### config.mk
export PLATFORM = ihp-sg13g2
export DESIGN_NAME = bounded_count_arbiter
export DESIGN_NICKNAME = d
export VERILOG_FILES = /design/src/rtl/bounded_count_arbiter.sv
export SDC_FILE = /design/constraint.sdc
export NUM_CORES = 1
export LEC_CHECK = 0
export BUFFER_PORTS_ARGS = -buffer_cell sg13g2_buf_2
export CAP_MARGIN = 20
export CORE_UTILIZATION = 50
export CTS_CLUSTER_SIZE = 8
export DETAILED_ROUTE_END_ITERATION = 6
export PLACE_DENSITY = 0.77
export SLEW_MARGIN = 20
export SYNTH_ARGS = -nofsm -noshare
export SYNTH_HDL_FRONTEND = slang
export SYNTH_SLANG_ARGS = --single-unit
### constraint.sdc
create_clock -name clk -period 1.21 [get_ports clk]
set_input_delay 0.0605 -clock clk [delete_from_list [all_inputs] [get_ports clk]]
set_output_delay 0.0605 -clock clk [all_outputs]
set_load 0.05 [all_outputs]
### src/rtl/bounded_count_arbiter.sv
// bounded_count_arbiter
// Two-requester round-robin arbiter that drives one shared, bounded step
// index. Each grant advances the index and credits the winner's tally.
// Once the index passes LIMIT, no further grants are issued until the
// block is reset or cleared.

module bounded_count_arbiter #(
    parameter int W     = 10,
    parameter int LIMIT = 300
) (
    input  logic         clk,
    input  logic         rst,
    input  logic         clear,
    input  logic [1:0]   req,
    output logic [1:0]   grant,
    output logic [W-1:0] i,
    output logic [W-1:0] sn0,
    output logic [W-1:0] sn1,
    output logic         busy,
    output logic         exhausted
);

    localparam logic [W-1:0] LIMIT_W = W'(LIMIT);
    localparam logic [W-1:0] ZERO_W  = W'(0);
    localparam logic [W-1:0] ONE_W   = W'(1);

    // Round-robin pointer: the most recent winner. The reset value of 1
    // lets requester 0 win the first tie.
    logic       last_r;
    logic       eligible_s;
    logic       win_s;
    logic [1:0] grant_s;

    // Selects the winner for a given request vector and pointer.
    // A lone requester always wins; a tie goes to the requester that
    // did not win most recently.
    function automatic logic pick_winner(input logic [1:0] r, input logic prev);
        logic w;
        case (r)
            2'b01:   w = 1'b0;
            2'b10:   w = 1'b1;
            2'b11:   w = ~prev;
            default: w = 1'b0;
        endcase
        return w;
    endfunction

    // The index stops at LIMIT+1, so this compare never sees a wrapped value.
    assign exhausted = (i > LIMIT_W);

    // Decides whether this edge grants, and to which requester.
    always_comb begin
        eligible_s = (!exhausted) && (req != 2'b00);
        win_s      = pick_winner(req, last_r);
        grant_s    = 2'b00;
        if (eligible_s) begin
            grant_s = win_s ? 2'b10 : 2'b01;
        end else begin
            grant_s = 2'b00;
        end
    end

    // Updates the index, the tallies, the pointer and the registered
    // grant/busy outputs. A clear acts like a reset taken on the edge and
    // has priority over a simultaneous request.
    always_ff @(posedge clk or posedge rst) begin
        if (rst) begin
            i      <= ONE_W;
            sn0    <= ZERO_W;
            sn1    <= ZERO_W;
            grant  <= 2'b00;
            busy   <= 1'b0;
            last_r <= 1'b1;
        end else if (clear) begin
            i      <= ONE_W;
            sn0    <= ZERO_W;
            sn1    <= ZERO_W;
            grant  <= 2'b00;
            busy   <= 1'b0;
            last_r <= 1'b1;
        end else if (eligible_s) begin
            i      <= i + ONE_W;
            if (win_s) begin
                sn1 <= sn1 + ONE_W;
            end else begin
                sn0 <= sn0 + ONE_W;
            end
            grant  <= grant_s;
            busy   <= 1'b1;
            last_r <= win_s;
        end else begin
            grant  <= 2'b00;
            busy   <= 1'b0;
        end
    end

endmodule
==> Word level (Yosys, flattened, before mapping) <==
Cells that the tools add are included.
W data, S select, Z words.
{ "word_totals": {"regBits": 34, "input_bits": 5, "output_inout_bits": 34, "elab_cells": 37} }
{ "op_classes": {"addsub": 3, "n_lt_le_gt_ge": 1, "eq_ne": 3, "mux": 16, "n_bitwise": 1, "reduce_logical": 7} }
{ "ops": {"columns": ["op", "count"], "rows": [
  ["$mux W10", 8],
  ["$add A10 B1 Y10 const B", 3],
  ["$gt A10 B9 Y1 const B", 1],
  ["$mux W2", 3],
  ["$reduce_bool A2 Y1", 3],
  ["$eq A2 B2 Y1 const B", 2],
  ["$mux W1", 4],
  ["$reduce_and A2 Y1", 2],
  ["$ne A2 B2 Y1 const B", 1],
  ["$pmux W1 S2", 1],
  ["$logic_and A1 B1 Y1", 1],
  ["$logic_not A1 Y1", 1],
  ["$not A1 Y1", 1]
]} }

==> Depth between registers and ports, before layout <==
Gate-level depths: netlist of the first run.
{ "logic_depth": {"word_depth": 5, "depth_mapped": 6, "depth_no_buf": 6} }

==> Worst setup path before layout of the first run <==
Ideal clock, no wire load.
{ "synth_timing": {"path_kind": "register -> register", "startpoint": "register i[9]", "endpoint": "register sn1[3]", "setup_ps": 118, "t_arrival_ps": 1269, "t_required_ps": 1092, "path_slack_ps": -177, "stages_incl_launch_ff": 6, "n_path_buf": 0, "period_less_slack_ps": 1387, "path_cell_list": "dfrbpq_1 nor4_2 o21ai_1 a221oi_1 nand4_1 mux2_1"} }
{ "synth_via": {"elab_chain_len": 5} }
{ "synth_lines": {"columns": ["element", "line", "source"], "rows": [
  ["start, declared", "16", "output logic [W-1:0] i,"],
  ["start signal, assigned", "82", "i <= i + ONE_W;"],
  ["$gt A10 B9 Y1", "49", "assign exhausted = (i > LIMIT_W);"],
  ["$logic_not A1 Y1", "53", "eligible_s = (!exhausted) && (req != 2'b00);"],
  ["$logic_and A1 B1 Y1", "53", null],
  ["$reduce_bool A2 Y1 (no line)", null, null],
  ["$reduce_and A2 Y1 (no line)", null, null],
  ["end signal, assigned", "84", "sn1 <= sn1 + ONE_W;"],
  ["end, declared", "18", "output logic [W-1:0] sn1,"]
]} }
Every way passes these cells.
A chain may end at the register's enable or synchronous reset.

==> Worst setup path in the final report of the first run <==
{ "layout_timing": {"startpoint": "register i[6]", "endpoint": "register sn1[1]"} }
The elaborated chain is that of the path after synthesis.

==> impl_metrics.env, run 1 <==
export IMPL_status="finished clean"
export IMPL_fin_setup_tns_ns=0
export IMPL_synthCells=199
export IMPL_grt_max_degree=9
export IMPL_sw_frac_of_total_pct=18.0
export IMPL_vias=1568
export IMPL_worstPathMaxFanout=7
export IMPL_core_area_um2=6400
export IMPL_clkPwrFrac_pct=24.2
export IMPL_p_sw_mw=0.425
export IMPL_hold_viol=0
export IMPL_intPower_mw=1.93
export IMPL_via_per_inst=5.56
export IMPL_worstPathArrival_ns=1.27
export IMPL_fin_skew_ns=0.00383
export IMPL_row_count=21
export IMPL_ios=39
export IMPL_dieArea_um2=13500
export IMPL_reg2reg_slack_ns=0.04
export IMPL_startpoint_type="flip-flop"
export IMPL_htreeDepth=3
export IMPL_yosys_top_cells_area="dfrbpq_1, mux2_1, nor2_1"
export IMPL_ys_seq_area_share_pct=50.4
export IMPL_power_frac_seq_pct=67.3
export IMPL_final_nets=282
export IMPL_die_h_um=116
export IMPL_fillCellCount=328
export IMPL_max_clock_freq_ghz=0.858
export IMPL_place_gp_congestion=0.486
export IMPL_ys_ff_latch=34
export IMPL_place_area_um2=3820
export IMPL_grt_pass1_wl_um=9750
export IMPL_ys_flop_type="dfrbpq_1"
export IMPL_tightest_slew_ns=0.224
export IMPL_ys_top_cells_by_count="dfrbpq_1, nor2_1, nor2b_1, inv_1, mux2_1"
export IMPL_synth_cell_types=27
export IMPL_drt_first_pass_iters=4
export IMPL_post_drt_wl_per_cell_um=21.4
export IMPL_hp_class="input port to flip-flop"
export IMPL_crit_chain="nor4_1, a21oi_2, buf_1, a221oi_1, buf_1, nand3b_1, a21oi_1"
export IMPL_finish_instance_area_um2=4110
export IMPL_drv_fanout=0
export IMPL_gr_total_overflow=0
export IMPL_hpwl_um=4590
export IMPL_yosysTopAreaCell="dfrbpq_1"
export IMPL_critPathMostFrequentCell="buf_1"
export IMPL_drv_cap=0
export IMPL_reg2regPathDepth=7
export IMPL_clock_latency_ns=0.22
export IMPL_rsz0062_at_grt="yes"
export IMPL_r2r_start="i[6]$_DFFE_PP0P_"
export IMPL_areaGrowthSynthToFinish_pct=24.3
export IMPL_whs_endpoint="last_r$_DFFE_PP1P_"
export IMPL_clock_sinks=34
export IMPL_post_route_period_util_pct=96.4
export IMPL_min_from="req[0]"
export IMPL_ir_worst_vdd_uv=9300
export IMPL_start_util_pct=51.6
export IMPL_clk_pin_slew_ns=0.04
export IMPL_cellLeakagePower_nw=165
export IMPL_pwr_share_comb_pct=8.5
export IMPL_numCtsBuffers=9
export IMPL_crit_path_max_incr_delay_ns=0.22
export IMPL_period_minus_slack_ns=1.17
export IMPL_slew_headroom_pct=91.1
export IMPL_ctsRootBufferMaster="buf_4"
export IMPL_hold_buffers=0
export IMPL_track_usage_pct=6.49
export IMPL_drc=0
export IMPL_whs_ns=0.0763
export IMPL_final_seq_area_um2=1690
export IMPL_multi_input_area_um2=1540
export IMPL_synth_most_common_cell="dfrbpq_1"
export IMPL_end_kind="flip-flop"
export IMPL_crit_slowest_cell="dfrbpq_2"
export IMPL_antenna_found_initial=0
export IMPL_drt_iter0_drc=74
export IMPL_worstHoldPathCells=3
export IMPL_utilization_pct=64.2
export IMPL_r2r_end="sn1[1]$_DFFE_PP0P_"
export IMPL_portBuffers=38
export IMPL_ant_nets=0
export IMPL_drive_above_1_share_pct=26.2
export IMPL_n_antenna_cell=0
export IMPL_synth_top_area_share_pct=50.4
export IMPL_yosys_warnings=1
export IMPL_cts_tree="done"
export IMPL_syn_nets=204
export IMPL_syn_cell_area_um2=3300
export IMPL_clk_path_buf_depth=2
export IMPL_grt_pass1_vias=1598
export IMPL_power_density_nw_per_um2=573
export IMPL_maxSlewViolCount=0
export IMPL_final_cell_count_no_fill=282
export IMPL_setup_violations=0
export IMPL_drt_wl_total_um=6040
export IMPL_tap_cell_count=0
export IMPL_critPathKind="flip-flop to flip-flop"
export IMPL_syn_area_per_cell_um2=16.6
export IMPL_placed_cells=257
export IMPL_required_ns=1.31
export IMPL_die_w_um=116
[through the flow]
step           setup WS [ns]  power, mW
2_1_floorplan        -0.0826       1.73
3_3_place_gp          0.0643       1.79
3_5_place_dp          0.0446       1.80
4_1_cts               0.0225       2.36
5_1_grt              -0.0379       2.44
6_report              0.0440       2.36
[routing by layer]
| layer | vias up | track usage (%) | wire [um] |
|---|---|---|---|
| Metal1 | 867 | - | - |
| Metal2 | 666 | 17.1 | 3340 |
| Metal3 | 33 | 9.86 | 2550 |
| Metal4 | 2 | 0 | 145 |
| Metal5 | - | 0 | 4 |
[layout by cell type (no fill, tap or decap), drive strengths merged]
cell type  count
dfrbpq        34
nand3          5
nand4          9
or3            2
mux2          12
nor3           7
a221oi         1
a21oi         13
nand3b         4
a21o           3
o21ai          8
and4           3
or4            1
nor4           4
inv           19
nor2b         14
or2            2
xor2           2
nand2b         4
buf           84
xnor2          8
nand2         10
nor2          29
and2           4
[sequential cells by signal, summed over array words and instances, names as in the netlist]
register	count
busy	1
grant	2
i	10
sn0	10
sn1	10
last_r	1
[final cells by class]
| cell class | count | area share [%] |
|---|---|---|
| timing repair buffer | 74 | 15.5 |
| sequential | 34 | 41.0 |
| clock buffer | 10 | 3.36 |
| clock inverter | 6 | 0.795 |
| multi-input combinational | 145 | 37.5 |
| inverter | 13 | 1.77 |
[worst max-delay path, delay by kind of cell, from the launching register on]
| kind | cells | cell delay, ns |
|---|---|---|
| AND/OR/NAND/NOR | 2 | 0.28 |
| AO/OA/AOI/OAI | 3 | 0.32 |
| buffers and inverters | 2 | 0.23 |
| flip-flops | 1 | 0.22 |
[worst max path at each step]
stage | startpoint | end | slack, ns
finish | i[6]$_DFFE_PP0P_ | sn1[1]$_DFFE_PP0P_ | 0.04
global route | i[7]$_DFFE_PP0P_ | sn0[6]$_DFFE_PP0P_ | -0.04
CTS | i[6]$_DFFE_PP0P_ | sn0[3]$_DFFE_PP0P_ | 0.02
detailed placement | i[7]$_DFFE_PP0P_ | sn0[3]$_DFFE_PP0P_ | 0.04
global placement | i[4]$_DFFE_PP0P_ | sn0[3]$_DFFE_PP0P_ | 0.06
floorplan | i[7]$_DFFE_PP0P_ | sn1[3]$_DFFE_PP0P_ | -0.08
[cell families after synthesis]
group / count (synthesis) / share of synthesized area, %
and+or+nand+nor: 98 / 27.2
muxes: 12 / 6.59
xor gates and xnor gates: 10 / 4.39
buffers and inverters: 20 / 3.68
DFF: 34 / 50.4
AOI/OAI and AO/OA: 25 / 7.69
[what timing repair did]
action,CTS,global route
endpoints found under the setup margin,1,16
hold endpoints to repair,0,0
resized for setup,1,8
setup buffers,3,6
pin swaps,0,7
[power by group through the flow]
| stage | sequential, mW | clock [mW] | combinational, mW |
|---|---|---|---|
| 2_1_floorplan | 1.64 | 0 | 0.0884 |
| 3_3_place_gp | 1.60 | 0 | 0.189 |
| 3_5_place_dp | 1.60 | 0 | 0.193 |
| 4_1_cts | 1.58 | 0.587 | 0.193 |
| 5_1_grt | 1.59 | 0.638 | 0.217 |
| 6_report | 1.59 | 0.569 | 0.200 |
Note: power is estimated with default switching activity, not from simulation.
==> run 2: changes to the inputs <==
- BUFFER_PORTS_ARGS: -buffer_cell sg13g2_buf_2 -> -buffer_cell sg13g2_buf_4
==> impl_metrics.env, run 2 (synthesis gave the netlist of run 1 again) <==
export IMPL_top_regs="i x10, sn0 x10, sn1 x10"
export IMPL_drt_wl_total_um=6530
export IMPL_n_antenna_cell=0
export IMPL_clk_path_buf_depth=2
export IMPL_worstPathArrival_ns=1.34
export IMPL_gr_total_overflow=0
export IMPL_core_area_um2=6400
export IMPL_hold_viol=0
export IMPL_critPathKind="flip-flop to flip-flop"
export IMPL_place_gp_congestion=0.477
export IMPL_row_count=21
export IMPL_finalPower_mw=2.39
export IMPL_die_w_um=116
export IMPL_crit_chain="nor4_2, o21ai_1, buf_1, a221oi_1, buf_1, nand4_1, mux2_1"
export IMPL_areaGrowthSynthToFinish_pct=31.4
export IMPL_start_util_pct=51.6
export IMPL_via_per_inst=5.73
export IMPL_ios=39
export IMPL_fin_skew_ns=0.00464
export IMPL_metal3_length_um=2730
export IMPL_failed_checks="negative setup slack"
export IMPL_drt_first_pass_iters=4
export IMPL_vias=1651
export IMPL_final_cell_mix="buf_4, buf_1, nor2_1"
export IMPL_maxSlewViolCount=0
export IMPL_rsz0062_at_grt="yes"
export IMPL_track_usage_pct=6.72
export IMPL_dr_wl_metal4_um=213
export IMPL_dieArea_um2=13500
export IMPL_slew_headroom_pct=90.7
export IMPL_die_h_um=116
export IMPL_drv_cap=0
export IMPL_portBuffers=38
export IMPL_end_kind="flip-flop"
export IMPL_startpoint_type="flip-flop"
export IMPL_pre_cts_ws_ns=0.0137
export IMPL_post_route_period_util_pct=102
export IMPL_grt_max_degree=9
export IMPL_drc=0
export IMPL_crit_slowest_cell="dfrbpq_2"
export IMPL_drive_above_1_share_pct=25.0
export IMPL_tap_cell_count=0
export IMPL_clock_latency_ns=0.22
export IMPL_worstPathMaxFanout=3
export IMPL_setup_violations=1
export IMPL_utilization_pct=67.8
export IMPL_top_layer_used="Metal4"
export IMPL_max_clock_freq_ghz=0.810
export IMPL_antenna_found_initial=0
export IMPL_finish_instance_area_um2=4340
export IMPL_power_density_nw_per_um2=550
export IMPL_final_nets=288
export IMPL_grt_pass1_wl_um=10200
export IMPL_drt_iter0_drc=88
export IMPL_hpwl_um=4930
export IMPL_whs_ns=0.0493
export IMPL_place_area_um2=4030
export IMPL_grt_pass1_vias=1642
export IMPL_ctsRootBufferMaster="buf_4"
export IMPL_layout_commonest_cell="buf_4"
export IMPL_ir_worst_vdd_uv=4710
export IMPL_crit_path_max_incr_delay_ns=0.20
export IMPL_hold_buffers=0
export IMPL_final_setup_worst_slack_ns=-0.0240
export IMPL_numCtsBuffers=9
export IMPL_cts_tree="done"
export IMPL_critPathMostFrequentCell="buf_1"
export IMPL_required_ns=1.32
export IMPL_hp_class="input port to flip-flop"
export IMPL_fin_setup_tns_ns=-0.0240
export IMPL_cellLeakagePower_nw=154
export IMPL_clk_pin_slew_ns=0.04
export IMPL_htreeDepth=3
export IMPL_tightest_slew_ns=0.233
export IMPL_placed_cells=258
export IMPL_post_drt_wl_per_cell_um=22.7
export IMPL_metal2Wirelength_um=3580
export IMPL_clock_sinks=34
export IMPL_ant_nets=0
export IMPL_fillCellCount=334
export IMPL_final_cell_count_no_fill=288
export IMPL_drv_fanout=0
export IMPL_period_minus_slack_ns=1.23
export IMPL_status="finished, violations left"
-- run 2: cell types whose count changed in the layout (fill, tap and decap cells not counted), sizes merged --
| cell | before | now |
|---|---|---|
| buf | 84 | 90 |
-- run 2: layout make-up --
type	count	area (um^2)	area share [%]
Timing Repair Buffer	80	875	20.2
Clock inverter	6	32.7	0.753
Inverter	13	72.6	1.67
Multi-Input combinational cell	145	1540	35.4
Sequential cell	34	1690	38.8
Clock buffer	10	138	3.18
-- run 2: critical path: cells and delay by family (launching register included) --
family | cells | cell delay, ns
compound gates | 2 | 0.29
buf+inv | 2 | 0.21
mux | 1 | 0.15
simple gates | 2 | 0.27
flops | 1 | 0.20
-- run 2: metal layers --
layer | up-vias | track usage, %
Metal1 | 882 | -
Metal3 | 42 | 9.65
Metal5 | - | 0
Metal4 | 0 | 0.0349
Metal2 | 727 | 18.4
-- run 2: report_power, final --
| part | switching (mW) | internal [mW] | total (mW) |
|---|---|---|---|
| Combinational | 0.131 | 0.0863 | 0.218 |
| Clock | 0.286 | 0.297 | 0.583 |
| Sequential | 0.0252 | 1.56 | 1.59 |
-- run 2: worst paths after layout --
path	from	cells past startpoint	end	slack [ns]
hold reg to reg	last_r$_DFFE_PP1P_	2	last_r$_DFFE_PP1P_	0.32
max in group asynchronous	rst	3	sn0[2]$_DFFE_PP0P_	0.74
min in group asynchronous	rst	2	grant[0]$_DFF_PP0_	0.16
setup reg to reg	i[4]$_DFFE_PP0P_	7	sn1[3]$_DFFE_PP0P_	-0.02
hold / removal	req[0]	3	last_r$_DFFE_PP1P_	0.05
setup / recovery	i[4]$_DFFE_PP0P_	7	sn1[3]$_DFFE_PP0P_	-0.02
-- run 2: timing repair --
item,CTS,global route
hold endpoints to repair,0,0
setup endpoints to repair,2,10
resized for setup,1,8
setup buffers,1,13
pin swaps,1,9
==> run 3: changes to the inputs <==
- HOLD_SLACK_MARGIN: not set -> 0.05
- RECOVER_POWER: not set -> 25
- TNS_END_PERCENT: not set -> 50
==> impl_metrics.env, run 3 (synthesis gave the netlist of run 1 again) <==
export IMPL_status="finished, violations left"
export IMPL_ios=39
export IMPL_period_minus_slack_ns=1.23
export IMPL_grt_max_degree=9
export IMPL_n_antenna_cell=0
export IMPL_fin_skew_ns=0.00853
export IMPL_hp_class="input port to flip-flop"
export IMPL_clock_sinks=34
export IMPL_cts_tree="done"
export IMPL_failed_checks="negative setup slack"
export IMPL_utilization_pct=69.4
export IMPL_place_gp_congestion=0.480
export IMPL_post_route_period_util_pct=101
export IMPL_via_per_inst=5.65
export IMPL_slew_headroom_pct=90.4
export IMPL_die_h_um=116
export IMPL_place_area_um2=4020
export IMPL_numCtsBuffers=9
export IMPL_reg2regPathDepth=7
export IMPL_worstPathMaxFanout=4
export IMPL_worst_path_stages=7
export IMPL_max_clock_freq_ghz=0.815
export IMPL_crit_path_max_incr_delay_ns=0.21
export IMPL_setup_violations=1
export IMPL_clk_path_buf_depth=2
export IMPL_core_area_um2=6400
export IMPL_cpLargestDelayFamily="simple AND/OR/NAND/NOR gates"
export IMPL_cellLeakagePower_nw=151
export IMPL_areaGrowthSynthToFinish_pct=34.5
export IMPL_clk_pin_slew_ns=0.04
export IMPL_track_usage_pct=6.72
export IMPL_placed_cells=257
export IMPL_hold_viol=0
export IMPL_drv_cap=0
export IMPL_row_count=21
export IMPL_final_setup_worst_slack_ns=-0.0174
export IMPL_grt_pass1_vias=1655
export IMPL_critPathKind="flip-flop to flip-flop"
export IMPL_worstPathArrival_ns=1.34
export IMPL_htreeDepth=3
export IMPL_drt_iter0_drc=117
export IMPL_fin_setup_tns_ns=-0.0174
export IMPL_drc=0
export IMPL_gr_total_overflow=0
export IMPL_maxSlewViolCount=0
export IMPL_clock_latency_ns=0.23
export IMPL_startpoint_type="flip-flop"
export IMPL_grt_pass1_wl_um=10200
export IMPL_worstHoldPathCells=3
export IMPL_vias=1662
export IMPL_dieArea_um2=13500
export IMPL_crit_buf_inv=2
export IMPL_ctsRootBufferMaster="buf_4"
export IMPL_crit_chain="buf_8, nor4_2, a21oi_2, buf_2, a221oi_1, nand4_1, mux2_1"
export IMPL_drv_fanout=0
export IMPL_rsz0062_at_grt="yes"
export IMPL_drt_wl_total_um=6620
export IMPL_post_drt_wl_per_cell_um=22.5
export IMPL_final_nets=294
export IMPL_tap_cell_count=0
export IMPL_portBuffers=38
export IMPL_drive_above_1_share_pct=24.8
export IMPL_layout_commonest_cell="buf_4"
export IMPL_start_util_pct=51.6
export IMPL_finish_instance_area_um2=4450
export IMPL_ir_worst_vdd_uv=2680
export IMPL_hpwl_um=4700
export IMPL_end_kind="flip-flop"
export IMPL_metal3_length_um=2720
export IMPL_antenna_found_initial=0
export IMPL_tightest_slew_ns=0.241
export IMPL_crit_slowest_cell="dfrbpq_2"
export IMPL_metal2Wirelength_um=3660
export IMPL_final_cell_mix="buf_4, buf_1, nor2_1"
export IMPL_final_cell_count_no_fill=294
export IMPL_power_density_nw_per_um2=538
export IMPL_dr_wl_metal4_um=242
export IMPL_top_regs="i x10, sn0 x10, sn1 x10"
export IMPL_die_w_um=116
export IMPL_ant_nets=0
export IMPL_drt_first_pass_iters=4
export IMPL_required_ns=1.32
run 3: stage by stage:
stage          setup WS, ns  total power [mW]  hold slack [ns]
5_1_grt              -0.102              2.48           0.0860
6_report            -0.0174              2.39           0.0880
4_1_cts             0.00494              2.39           0.0863
3_5_place_dp         0.0265              1.81            0.282
3_3_place_gp         0.0597              1.81            0.271
2_1_floorplan       -0.0826              1.73            0.183
run 3: power breakdown:
part | internal [mW] | total (mW) | switching [mW]
clock | 0.296 | 0.589 | 0.292
sequential | 1.56 | 1.58 | 0.0192
combinational | 0.0896 | 0.227 | 0.137
run 3: worst paths after layout:
check	startpoint	end	slack, ns
max	i[7]$_DFFE_PP0P_	sn1[3]$_DFFE_PP0P_	-0.02
min	clear	sn1[8]$_DFFE_PP0P_	0.09
max reg2reg	i[7]$_DFFE_PP0P_	sn1[3]$_DFFE_PP0P_	-0.02
min reg2reg	last_r$_DFFE_PP1P_	last_r$_DFFE_PP1P_	0.33
max in group asynchronous	rst	sn1[3]$_DFFE_PP0P_	0.65
min in group asynchronous	rst	i[4]$_DFFE_PP0P_	0.25
run 3: timing repair:
action | in CTS | in global routing
gates resized for setup | 1 | 11
setup endpoints to repair | 1 | 15
pin swaps | 1 | 7
hold buffers | 1 | 0
endpoints found under the hold margin | 1 | 0
setup buffers | 3 | 17
run 3: routing by layer:
layer | vias to the layer above | part of all wire (%) | GRT usage [%]
Metal1 | 893 | - | -
Metal2 | 726 | 55 | 17.6
Metal3 | 43 | 41 | 10.2
Metal4 | 0 | 3.7 | 0
Metal5 | - | 0 | 0
run 3: cell type report:
cell class	count	area [um^2]
flip-flops and latches	34	1680
clock inverters	6	32.7
fillers	313	1960
repair buffers	86	962
clock buffers	10	138
multi-input cells	145	1560
inverters	13	72.6
run 3: worst reg2reg max path: cells and delay by family, from the launching register on:
kind / cells / stage delay [ns]
flops: 1 / 0.21
simple gates: 2 / 0.30
compound gates: 2 / 0.25
buf+inv: 2 / 0.18
mux: 1 / 0.17
